`src/rtl/dcache_line_evictor.sv`:
```
// dcache_line_evictor
//   Writeback engine on the read side of the dcache data SRAM. It accepts an
//   eviction request (set + tag) and reads the line from the SRAM, which has a
//   registered read. It keeps a copy of the line, then sends one address beat
//   followed by BEATS data beats to memory over a valid/ready channel.
//
// Ports
//   clk             single clock, all state on posedge
//   reset           asynchronous, active-low
//   req_valid/ready eviction request handshake (ready only in IDLE)
//   req_set/req_tag set index and tag of the line to evict
//   sram_read_addr  SRAM row address (req_set in IDLE, latched set otherwise)
//   sram_read_data  SRAM row data, valid the cycle after the address is sampled
//   mem_valid/ready memory beat handshake
//   mem_data        address beat or data beat
//   mem_is_addr     current beat is the address beat
//   mem_last        current beat is the final data beat
//   done            one-cycle pulse when the eviction completes
//
// State  | meaning
// -------+-------------------------------------------------------------
// IDLE   | waiting for a request; SRAM address follows req_set
// LATCH  | SRAM data for the latched set arrives; captured at cycle end
// ADDR   | address beat presented on the memory channel
// DATA   | data beat cnt_q presented; advances on handshake
// DONE   | one-cycle completion pulse, then back to IDLE

module dcache_line_evictor #(
    parameter int WIDTH        = 512,
    parameter int LOG_NUM_ROWS = 9,
    parameter int WORD_SIZE    = 64,
    parameter int ADDR_BITS    = 64,
    localparam int BEATS       = WIDTH / WORD_SIZE,
    localparam int OFF_BITS    = $clog2(WIDTH / 8),
    localparam int TAG_BITS    = ADDR_BITS - LOG_NUM_ROWS - OFF_BITS,
    localparam int CNT_BITS    = (BEATS > 1) ? $clog2(BEATS) : 1
) (
    input  logic                    clk,
    input  logic                    reset,
    input  logic                    req_valid,
    output logic                    req_ready,
    input  logic [LOG_NUM_ROWS-1:0] req_set,
    input  logic [TAG_BITS-1:0]     req_tag,
    output logic [LOG_NUM_ROWS-1:0] sram_read_addr,
    input  logic [WIDTH-1:0]        sram_read_data,
    output logic                    mem_valid,
    input  logic                    mem_ready,
    output logic [WORD_SIZE-1:0]    mem_data,
    output logic                    mem_is_addr,
    output logic                    mem_last,
    output logic                    done
);

    typedef enum logic [2:0] {
        S_IDLE  = 3'd0,
        S_LATCH = 3'd1,
        S_ADDR  = 3'd2,
        S_DATA  = 3'd3,
        S_DONE  = 3'd4
    } state_t;

    state_t                    state_q, state_d;
    logic [LOG_NUM_ROWS-1:0]   set_q, set_d;
    logic [TAG_BITS-1:0]       tag_q, tag_d;
    logic [CNT_BITS-1:0]       cnt_q, cnt_d;
    logic [WIDTH-1:0]          line_q;

    logic [WORD_SIZE-1:0]      line_words [BEATS];
    logic [ADDR_BITS-1:0]      line_addr;
    logic                      last_beat;

    // ------------------------------------------------------------------
    // State register
    // ------------------------------------------------------------------
    always_ff @(posedge clk or negedge reset) begin
        if (!reset) begin
            state_q <= S_IDLE;
            set_q   <= '0;
            tag_q   <= '0;
            cnt_q   <= '0;
        end else begin
            state_q <= state_d;
            set_q   <= set_d;
            tag_q   <= tag_d;
            cnt_q   <= cnt_d;
        end
    end

    // The line buffer holds no control meaning, so it is left out of reset.
    // Capturing only in LATCH makes the streamed beats a snapshot that later
    // SRAM writes cannot disturb.
    always_ff @(posedge clk) begin
        if (state_q == S_LATCH) begin
            line_q <= sram_read_data;
        end
    end

    always_comb begin
        for (int b = 0; b < BEATS; b++) begin
            line_words[b] = line_q[b*WORD_SIZE +: WORD_SIZE];
        end
    end

    assign line_addr = {tag_q, set_q, {OFF_BITS{1'b0}}};
    assign last_beat = (cnt_q == CNT_BITS'(BEATS - 1));

    // ------------------------------------------------------------------
    // Next-state logic
    // ------------------------------------------------------------------
    always_comb begin
        state_d = state_q;
        set_d   = set_q;
        tag_d   = tag_q;
        cnt_d   = cnt_q;
        case (state_q)
            S_IDLE: begin
                cnt_d = '0;
                if (req_valid) begin
                    set_d   = req_set;
                    tag_d   = req_tag;
                    state_d = S_LATCH;
                end
            end
            S_LATCH: begin
                state_d = S_ADDR;
            end
            S_ADDR: begin
                if (mem_ready) begin
                    cnt_d   = '0;
                    state_d = S_DATA;
                end
            end
            S_DATA: begin
                if (mem_ready) begin
                    if (last_beat) begin
                        state_d = S_DONE;
                    end else begin
                        cnt_d = cnt_q + CNT_BITS'(1);
                    end
                end
            end
            S_DONE: begin
                state_d = S_IDLE;
            end
            default: begin
                state_d = S_IDLE;
            end
        endcase
    end

    // ------------------------------------------------------------------
    // Outputs, all decoded from registered state. Beat contents depend only
    // on state/counter/buffer, so they stay stable while mem_ready is low.
    // ------------------------------------------------------------------
    always_comb begin
        req_ready      = 1'b0;
        sram_read_addr = set_q;
        mem_valid      = 1'b0;
        mem_is_addr    = 1'b0;
        mem_last       = 1'b0;
        mem_data       = '0;
        done           = 1'b0;
        case (state_q)
            S_IDLE: begin
                req_ready      = 1'b1;
                sram_read_addr = req_set;
            end
            S_ADDR: begin
                mem_valid   = 1'b1;
                mem_is_addr = 1'b1;
                mem_data    = WORD_SIZE'(line_addr);
            end
            S_DATA: begin
                mem_valid = 1'b1;
                mem_last  = last_beat;
                mem_data  = line_words[cnt_q];
            end
            S_DONE: begin
                done = 1'b1;
            end
            default: begin
            end
        endcase
    end

endmodule

```
`config.mk`:
```
export PLATFORM = asap7
export DESIGN_NAME = dcache_line_evictor
export DESIGN_NICKNAME = d
export VERILOG_FILES = /design/src/rtl/dcache_line_evictor.sv
export SDC_FILE = /design/constraint.sdc
export NUM_CORES = 1
export LEC_CHECK = 0
export BUFFER_PORTS_ARGS = -buffer_cell BUFx2_ASAP7_75t_R
export CORE_ASPECT_RATIO = 1.1
export CORE_MARGIN = 1
export CORE_UTILIZATION = 50
export CORNER = BC
export CTS_CLUSTER_SIZE = 25
export DETAILED_ROUTE_END_ITERATION = 10
export PLACE_DENSITY = 0.86
export SYNTH_ARGS = -nofsm -noshare
export SYNTH_HDL_FRONTEND = slang
export SYNTH_SLANG_ARGS = --single-unit
```
`constraint.sdc`:
```
# times in ps, capacitances in fF
create_clock -name clk -period 430 [get_ports clk]
set_clock_uncertainty 20 [all_clocks]
set_input_delay 0 -clock clk [delete_from_list [all_inputs] [get_ports clk]]
set_output_delay 0 -clock clk [all_outputs]
set_load 5 [all_outputs]
```
Word level (Yosys, flattened, before mapping)
Cells that the tools add are included.
- flip-flop bits (word level): 576
- input bits: 574
- output and inout bits: 78
- add/subtract/negate cells: 1
- order comparisons: 1
- eq/ne operators: 10
- mux-type cells: 19
- bitwise operators: 1
- reduce and logical (&&, ||, !) cells: 6
- operators with widths (operator ; number):
    $bmux 64 s3 ; 1
    $mux 64 ; 2
    $pmux 64 s2 ; 1
    $mux 3 ; 7
    $pmux 3 s4 ; 1
    $ne 2x2->1 const B ; 5
    $mux 9 ; 1
    $pmux 3 s3 ; 1
    $reduce_and 4->1 ; 2
    $eq 3x2->1 const B ; 2
    $eq 3x3->1 const B ; 2
    $mux 1 ; 5
    $ge 4x4->1 const B ; 1
    $not 3->4 ; 1
    $add 3x1->3 const B ; 1
    $eq 3x1->1 const B ; 1
    $logic_not 3->1 ; 1
    $reduce_bool 3->1 ; 1
    $reduce_and 2->1 ; 1
    $reduce_or 2->1 ; 1

Logic depth before layout (Yosys ltp)
Gate-level depths: netlist (run 1).
- depth in word-level cells: 5
- mapped depth: 8
- mapped depth without buffers: 4

Least setup slack after synthesis (run 1)
No wires, ideal clock.
- kind: register to register
- from: register state_q[2]
- to: register set_q[0]
- library setup time: 14.7 ps
- data arrival time: 165.6 ps
- required time: 395.3 ps
- path slack: 229.7 ps
- cell stages (with the launch flop): 7
- path buffers: 3
- period minus slack after synthesis: 200.3 ps
- cell sequence: DFFASRHQNx1 -> BUFx3 -> AND3x1 -> AND2x2 -> BUFx3 -> BUFx3 -> AO21x1
- longest elaborated chain between the ends: 2
- RTL lines (what ; RTL line ; source):
    from (decl) ; 62 ; state_t state_q, state_d;
    from (signal assigned) ; 82 ; state_q <= state_d;
    $logic_not 3->1 ; 115 ; case (state_q)
    $reduce_and 2->1 (no source line) ; n/a ;
    to (signal assigned) ; 83 ; set_q <= set_d;
    to (decl) ; 63 ; logic [LOG_NUM_ROWS-1:0] set_q, set_d;
Every way passes these cells.
A chain may end at the register's enable or synchronous reset.

Worst setup path after layout (run 1)
- from: register cnt_q[1]
- to: output mem_data[56]
- longest elaborated chain between the ends: 5
- RTL lines (what ; RTL line ; source):
    from (decl) ; 65 ; logic [CNT_BITS-1:0] cnt_q, cnt_d;
    from (signal assigned) ; 85 ; cnt_q <= cnt_d;
    $not 3->4 (not written as such) ; 176 ; mem_data = line_words[cnt_q];
    $bmux 64 s3 ; 176 ;
    $mux 64 (not written as such) (2 in a row) ; 176 ;
    $pmux 64 s2 ; 163 ; case (state_q)
    to (decl) ; 48 ; output logic [WORD_SIZE-1:0] mem_data,
Every way passes these cells. The select of a mux whose other input is x is not followed.

==> results.ini, run 1 <==
[floorplan]
die_width_um = 28.4
dieArea_um2 = 882
ios = 652
core.rowCount = 107
die_h_um = 31.1
initial_core_util_pct = 50.4
coreArea_um2 = 761

[layout]
layout.nets = 5888
antenna_cells = 0
final_cell_mix = 2370 x BUFx2, 650 x AO21x1, 512 x DFFHQNx1, 388 x NOR2x1, 266 x AND2x2
layout-drive-gt1-share_pct = 56.5
layout_commonest_cell = BUFx2
fillers = 2210
syn_to_final_growth_pct = 47.9

[clock_tree]
ctsHoldBuffers = 780
cts_setup_buffers = 0
cts_resized = 0
h-tree-depth = 1
cts_sinks = 576
root_buffer = BUFx8
worstSkewPairLatency_ps = 77
numCtsBuffers = 29
clk_pin_slew_worst_paths_ps = 19
cts_buffer_depth = 3
cts_tree = done

[setup_path]
r2r_slack_ps = 70
crit_fanout = 34
cp-startpoint = cnt_q[1]
cp-start-kind = flip-flop
rr_endpoint = line_q[233]
end_kind = output pin
arrival_ps = 390
worst-r2r-cell-count = 5
r2r_start = state_q[2]
crit_type = reg -> out
required_ps = 410

[grt]
grt_pass1_vias = 32400
grt_max_degree = 91
grt_pass1_wl_um = 17700
grt.total_usage_pct = 15.8
grt_overflow = 0

[timing]
tightest_slew_ps = 260
min_period_over_period_pct = 95.2
slew_headroom_pct = 18.6
whs_ps = -77.0
setup_tns_ps = 0
drv_slew = 0
max_freq_mhz = 2440
rsz0062_at_grt = false
fin_crit_ps = 410
hold_viol = 576
setup_viol = 0
setup_slack_ps = 20.5

[power]
p_per_area_mw_per_mm2 = 24700
totalPowerFinal_w = 0.0140
leakage_nw = 344
vdd_drop_max_mv = 9.32

[yosys]
syn_avg_cell_area_um2 = 0.127
ys_ff_latch = 576
netlist_area_um2 = 384
ys_seq_area_share_pct = 45.2
yosysWarnings = 1
syn_inst = 3031
yosysUniqueCellTypes = 26

[route]
drt-pass1-iter-count = 6
via_count = 42000
totalWireLength_um = 15900
via_per_inst = 7.50
drc = 0
drt_iter0_markers = 1157
drtAntennaViolNets = 0
wl_per_cell_um = 2.84

[hold_path]
hold_path_depth = 3
hp-start = sram_read_data[69]
hp-class = in -> reg
holdPathEnd = line_q[69]

[placed_design]
place_ws_ps = 122
post-dp-hpwl_um = 7380
port_buffers = 651
globalplace.congestion = 0.593

[run]
maxCapViolCount = 0

[outcome]
violations = negative hold slack
status = finished with violations

[stage by stage]
stage	util (%)	std cells	cell area [um2]
floorplan	-	3094	386
global placement	56.4	3836	429
detailed placement	56.4	3836	429
CTS	65.6	4670	499
global route	74.5	5605	568
finish	74.5	5605	568
[worst max-delay path, cell delays in order, from the launching register on]
cell and delay (ps):
DFFASRHQNx1 79, BUFx3 39, NOR2x2 79, NAND2x1 33, AO32x1 24, BUFx2 21
[layout make-up]
| class | instances | area, um2 | area share, % |
|---|---|---|---|
| timing repair buffer | 2424 | 179 | 31.5 |
| sequential | 576 | 174 | 30.6 |
| clock buffer | 47 | 12.7 | 2.24 |
| clock inverter | 7 | 0.627 | 0.110 |
| tie | 64 | 2.80 | 0.493 |
| multi-input combinational | 1957 | 180 | 31.7 |
| tap | 268 | 7.81 | 1.38 |
| inverter | 262 | 11.5 | 2.03 |
[cells in the mapped netlist (all sizes together)]
cell | count | area, um2
OA21 | 117 | 11.9
OR3 | 66 | 5.77
OA22 | 2 | 0.292
NOR3 | 2 | 0.452
OR4 | 1 | 0.102
TIEHI | 1 | 0.0437
DFFASRHQN | 64 | 24.3
INV | 262 | 11.5
NAND2 | 253 | 22.1
NOR2 | 389 | 34.0
NAND3 | 1 | 0.160
BUF | 235 | 19.2
AO21 | 650 | 56.9
AO32 | 58 | 6.77
OA211 | 142 | 16.6
DFFHQN | 512 | 149
AOI21 | 1 | 0.117
AOI211 | 1 | 0.175
AND2 | 267 | 23.4
AND3 | 7 | 0.612
[worst max path at each step]
stage                     slack (ps)      endpoint  depth (start not counted)
after floorplan                  230      set_q[0]                          6
after global placement           119   mem_data[6]                          5
after detailed placement         122  mem_data[56]                          5
after CTS                         33  mem_data[56]                          5
after global routing              12  mem_data[55]                          5
final                             20  mem_data[56]                          5
[power breakdown]
| group | internal [W] | leakage (nW) | switching [W] | total (W) |
|---|---|---|---|---|
| logic | 0.00408 | 243 | 0.00378 | 0.00787 |
| clock network | 0.000850 | 13.0 | 0.000761 | 0.00161 |
| registers | 0.00381 | 87.9 | 0.000730 | 0.00454 |
[state kept, by name, indices dropped and copies added, names as in the netlist]
name     count
tag_q       49
line_q     512
set_q        9
state_q      3
cnt_q        3
[cell families (layout without fill, tap and decap cells)]
kind of cell,Yosys count,after routing,synth area share (%)
AND/OR/NAND/NOR,986,986,22.6
AO/OA/AOI/OAI,971,971,24.2
flip-flops,576,576,45.2
buffers and inverters,497,2740,8.01
other,1,64,0.0114
[per-layer routing]
metal	GRT usage (%)	vias up	wire, um
M1	-	14400	-
M2	33.6	21000	3980
M3	33.4	5462	7950
M4	4.97	1149	2670
M5	4.87	22	1250
M6	0	10	17
M7	0	-	15
Power figures use the tool's default switching activity.
==> inputs of run 2 (changes only) <==
--- a/config.mk
+++ b/config.mk
@@ -8,11 +8,11 @@
 export BUFFER_PORTS_ARGS = -buffer_cell BUFx2_ASAP7_75t_R
 export CORE_ASPECT_RATIO = 1.1
 export CORE_MARGIN = 1
-export CORE_UTILIZATION = 50
+export CORE_UTILIZATION = 36
 export CORNER = BC
 export CTS_CLUSTER_SIZE = 25
 export DETAILED_ROUTE_END_ITERATION = 10
-export PLACE_DENSITY = 0.86
+export PLACE_DENSITY = 0.69
 export SYNTH_ARGS = -nofsm -noshare
 export SYNTH_HDL_FRONTEND = slang
 export SYNTH_SLANG_ARGS = --single-unit
==> constraint.sdc (replaced) <==
# times in ps, capacitances in fF
create_clock -name clk -period 430 [get_ports clk]
set_clock_uncertainty 20 [all_clocks]
set_input_delay 129 -clock clk [delete_from_list [all_inputs] [get_ports clk]]
set_output_delay 129 -clock clk [all_outputs]
set_load 5 [all_outputs]
==> run 2 against run 1 <==
Compared with the run above: the run ends with negative setup slack unresolved; die area is 36% higher; via count is 29% lower; clock power is 4% lower; cell area is 19% lower; register-to-register slack better by 33 ps; clock-buffer cell count is 2 higher; cell count is 28% lower; core utilization is 31 points lower; fmax is 8.4% lower; total power is 11% lower; non-clock buffer count is 1623 lower; critical path type unchanged; critical endpoint is now mem_data[15]; largest cell class unchanged; largest power group unchanged.
==> results.ini, run 2 (synthesis gave the netlist of run 1 again) <==
[floorplan]
dieArea_mm2 = 0.00120  ; +36%
initial_core_util_pct = 36.3  ; -14 points
die_width_um = 33.1  ; +17%
coreArea_mm2 = 0.00106  ; +39%
core.rowCount = 126  ; +18%
die_h_um = 36.2  ; +17%
ios = 652  ; unchanged

[power]
vdd_drop_max_mv = 7.87  ; -15%
leakage_nw = 287  ; -17%
sw_frac_of_total_pct = 36.3  ; -1.4 points
p_per_area_mw_per_mm2 = 27100  ; +9.7%
seqPwrFrac_pct = 35.6  ; +3.2 points
comb_power_share_pct = 52.0  ; -4.1 points
clkPwrFrac_pct = 12.4  ; +0.9 points
internal-power_w = 0.00796  ; -9.0%
totalPowerFinal_w = 0.0125  ; -11%
p_switching_w = 0.00453  ; -14%

[grt]
grt_overflow = 0  ; unchanged
grt_max_degree = 64  ; -30%
grt_pass1_wl_um = 16600  ; -6.5%
grt_pass1_vias = 26500  ; -18%
grt.total_usage_pct = 11.2  ; -4.6 points

[clock_tree]
clk_pin_slew_worst_paths_ps = 19  ; about the same
numCtsBuffers = 30  ; +3.4%
ctsHoldBuffers = 0  ; -100%
worstSkewPairLatency_ps = 78  ; about the same
h-tree-depth = 1  ; unchanged
cts_sinks = 576  ; unchanged
root_buffer = BUFx8
cts_buffer_depth = 3  ; unchanged
cts_tree = done

[layout]
largest_reg_flops = 512  ; unchanged
antenna_cells = 0  ; unchanged
final_cell_mix = 650 x AO21x1, 602 x BUFx2, 512 x DFFHQNx1, 388 x NOR2x1, 263 x AND2x2
layout-drive-gt1-share_pct = 37.8  ; -19 points
syn_to_final_growth_pct = 20.1
top_regs = line_q x512, tag_q x49, set_q x9
fillers = 5230  ; +140%
layout.nets = 4266  ; -28%
top_register = line_q
layout_commonest_cell = AO21x1

[setup_path]
required_ps = 281  ; -129 ps
arrival_ps = 298  ; -91 ps
r2r_slack_ps = 104  ; +33 ps
crit_fanout = 32  ; -5.9%
crit_type = reg -> out
cp-start-kind = flip-flop
end_kind = output pin

[timing]
max_freq_mhz = 2240  ; -8.4%
setup_tns_ps = -529  ; -529 ps
fin_crit_ps = 447  ; +37.7 ps
tightest_slew_ps = 256  ; -4.11 ps
min_period_over_period_pct = 104  ; +8.8 points
drv_slew = 0  ; unchanged
setup_slack_ps = -17.2  ; -37.7 ps
setup_viol = 62  ; +62
hold_viol = 0  ; -100%
slew_headroom_pct = 19.9  ; +1.3 points
rsz0062_at_grt = true

[placed_design]
globalplace.congestion = 0.577  ; -2.7%
post-dp-hpwl_um = 8230  ; +12%
port_buffers = 651  ; unchanged

[route]
wl_per_cell_um = 2.93  ; +3.3%
drc = 0  ; unchanged
totalWireLength_um = 11800  ; -26%
via_count = 29800  ; -29%
via_per_inst = 7.39  ; -1.4%
drt_iter0_markers = 609  ; -47%
drtAntennaViolNets = 0  ; unchanged
drt-pass1-iter-count = 4  ; -2

[run]
maxCapViolCount = 0  ; unchanged

[outcome]
status = finished with violations
violations = negative setup slack

[hold_path]
hp-class = reg -> reg

[run 2: what timing repair did]
action | CTS | global route
pin swaps | 29 | 8
gates cloned | 23 | 9
hold endpoints to repair | 0 | 0
setup buffers | 20 | 10
endpoints found under the setup margin | 65 | 64
gates resized for setup | 158 | 49
[run 2: area by class of cell]
cell class / count / area, um2 / area share (%)
Sequential cell: 576 / 174 / 37.7
Timing Repair Buffer: 801 / 70.5 / 15.3
Tap cell: 316 / 9.21 / 2.00
Multi-Input combinational cell: 1957 / 180 / 39.1
Clock buffer: 49 / 12.3 / 2.67
Inverter: 262 / 11.6 / 2.51
Tie cell: 64 / 2.80 / 0.607
Clock inverter: 7 / 0.656 / 0.142
[run 2: metrics by stage]
step                area [um2]  instances  worst slack (ps)  hold slack (ps)  utilization (%)
finish                     461       4032             -17.2             24.6             43.6
global placement           434       3916              54.8             24.2             41.1
detailed placement         434       3916              53.4             24.2             41.1
global route               461       4032             -24.6             25.5             43.6
floorplan                  386       3094               101             23.4                -
CTS                        457       4015             -16.7             22.4             43.3
[run 2: worst max-delay path: stages, from the launching register on]
cell and delay [ps]:
DFFASRHQNx1 47, INVx2 14, BUFx12f 17, OA211x2 51, OR3x1 20, AO32x1 23, BUFx3 19
[run 2: power by group through the flow]
stage / sequential (W) / clock [W] / combinational (W)
2_1_floorplan: 0.00443 / 0 / 0.00509
3_3_place_gp: 0.00451 / 0 / 0.00588
3_5_place_dp: 0.00451 / 0 / 0.00591
4_1_cts: 0.00444 / 0.00157 / 0.00635
5_1_grt: 0.00448 / 0.00162 / 0.00675
6_report: 0.00444 / 0.00155 / 0.00650
[run 2: layer usage]
layer	GRT usage, %	up-vias	share of wire, %	wire [um]
M1	-	11200	-	-
M2	25.7	16000	37	4350
M3	22.4	2166	46	5470
M4	3.79	422	13	1490
M5	2.74	2	4.3	503
M6	0	0	0	0
M7	0	-	0	0
[run 2: worst paths after layout]
| kind | startpoint | to | cells past startpoint |
|---|---|---|---|
| worst max register to register | state_q[2] | line_q[358] | 6 |
| worst min-delay path | line_q[248] | line_q[248] | 2 |
| worst min register to register | line_q[248] | line_q[248] | 2 |
| max in group asynchronous | reset | tag_q[27] | 2 |
| worst max-delay path | cnt_q[1] | mem_data[15] | 6 |
| min in group asynchronous | reset | tag_q[5] | 1 |
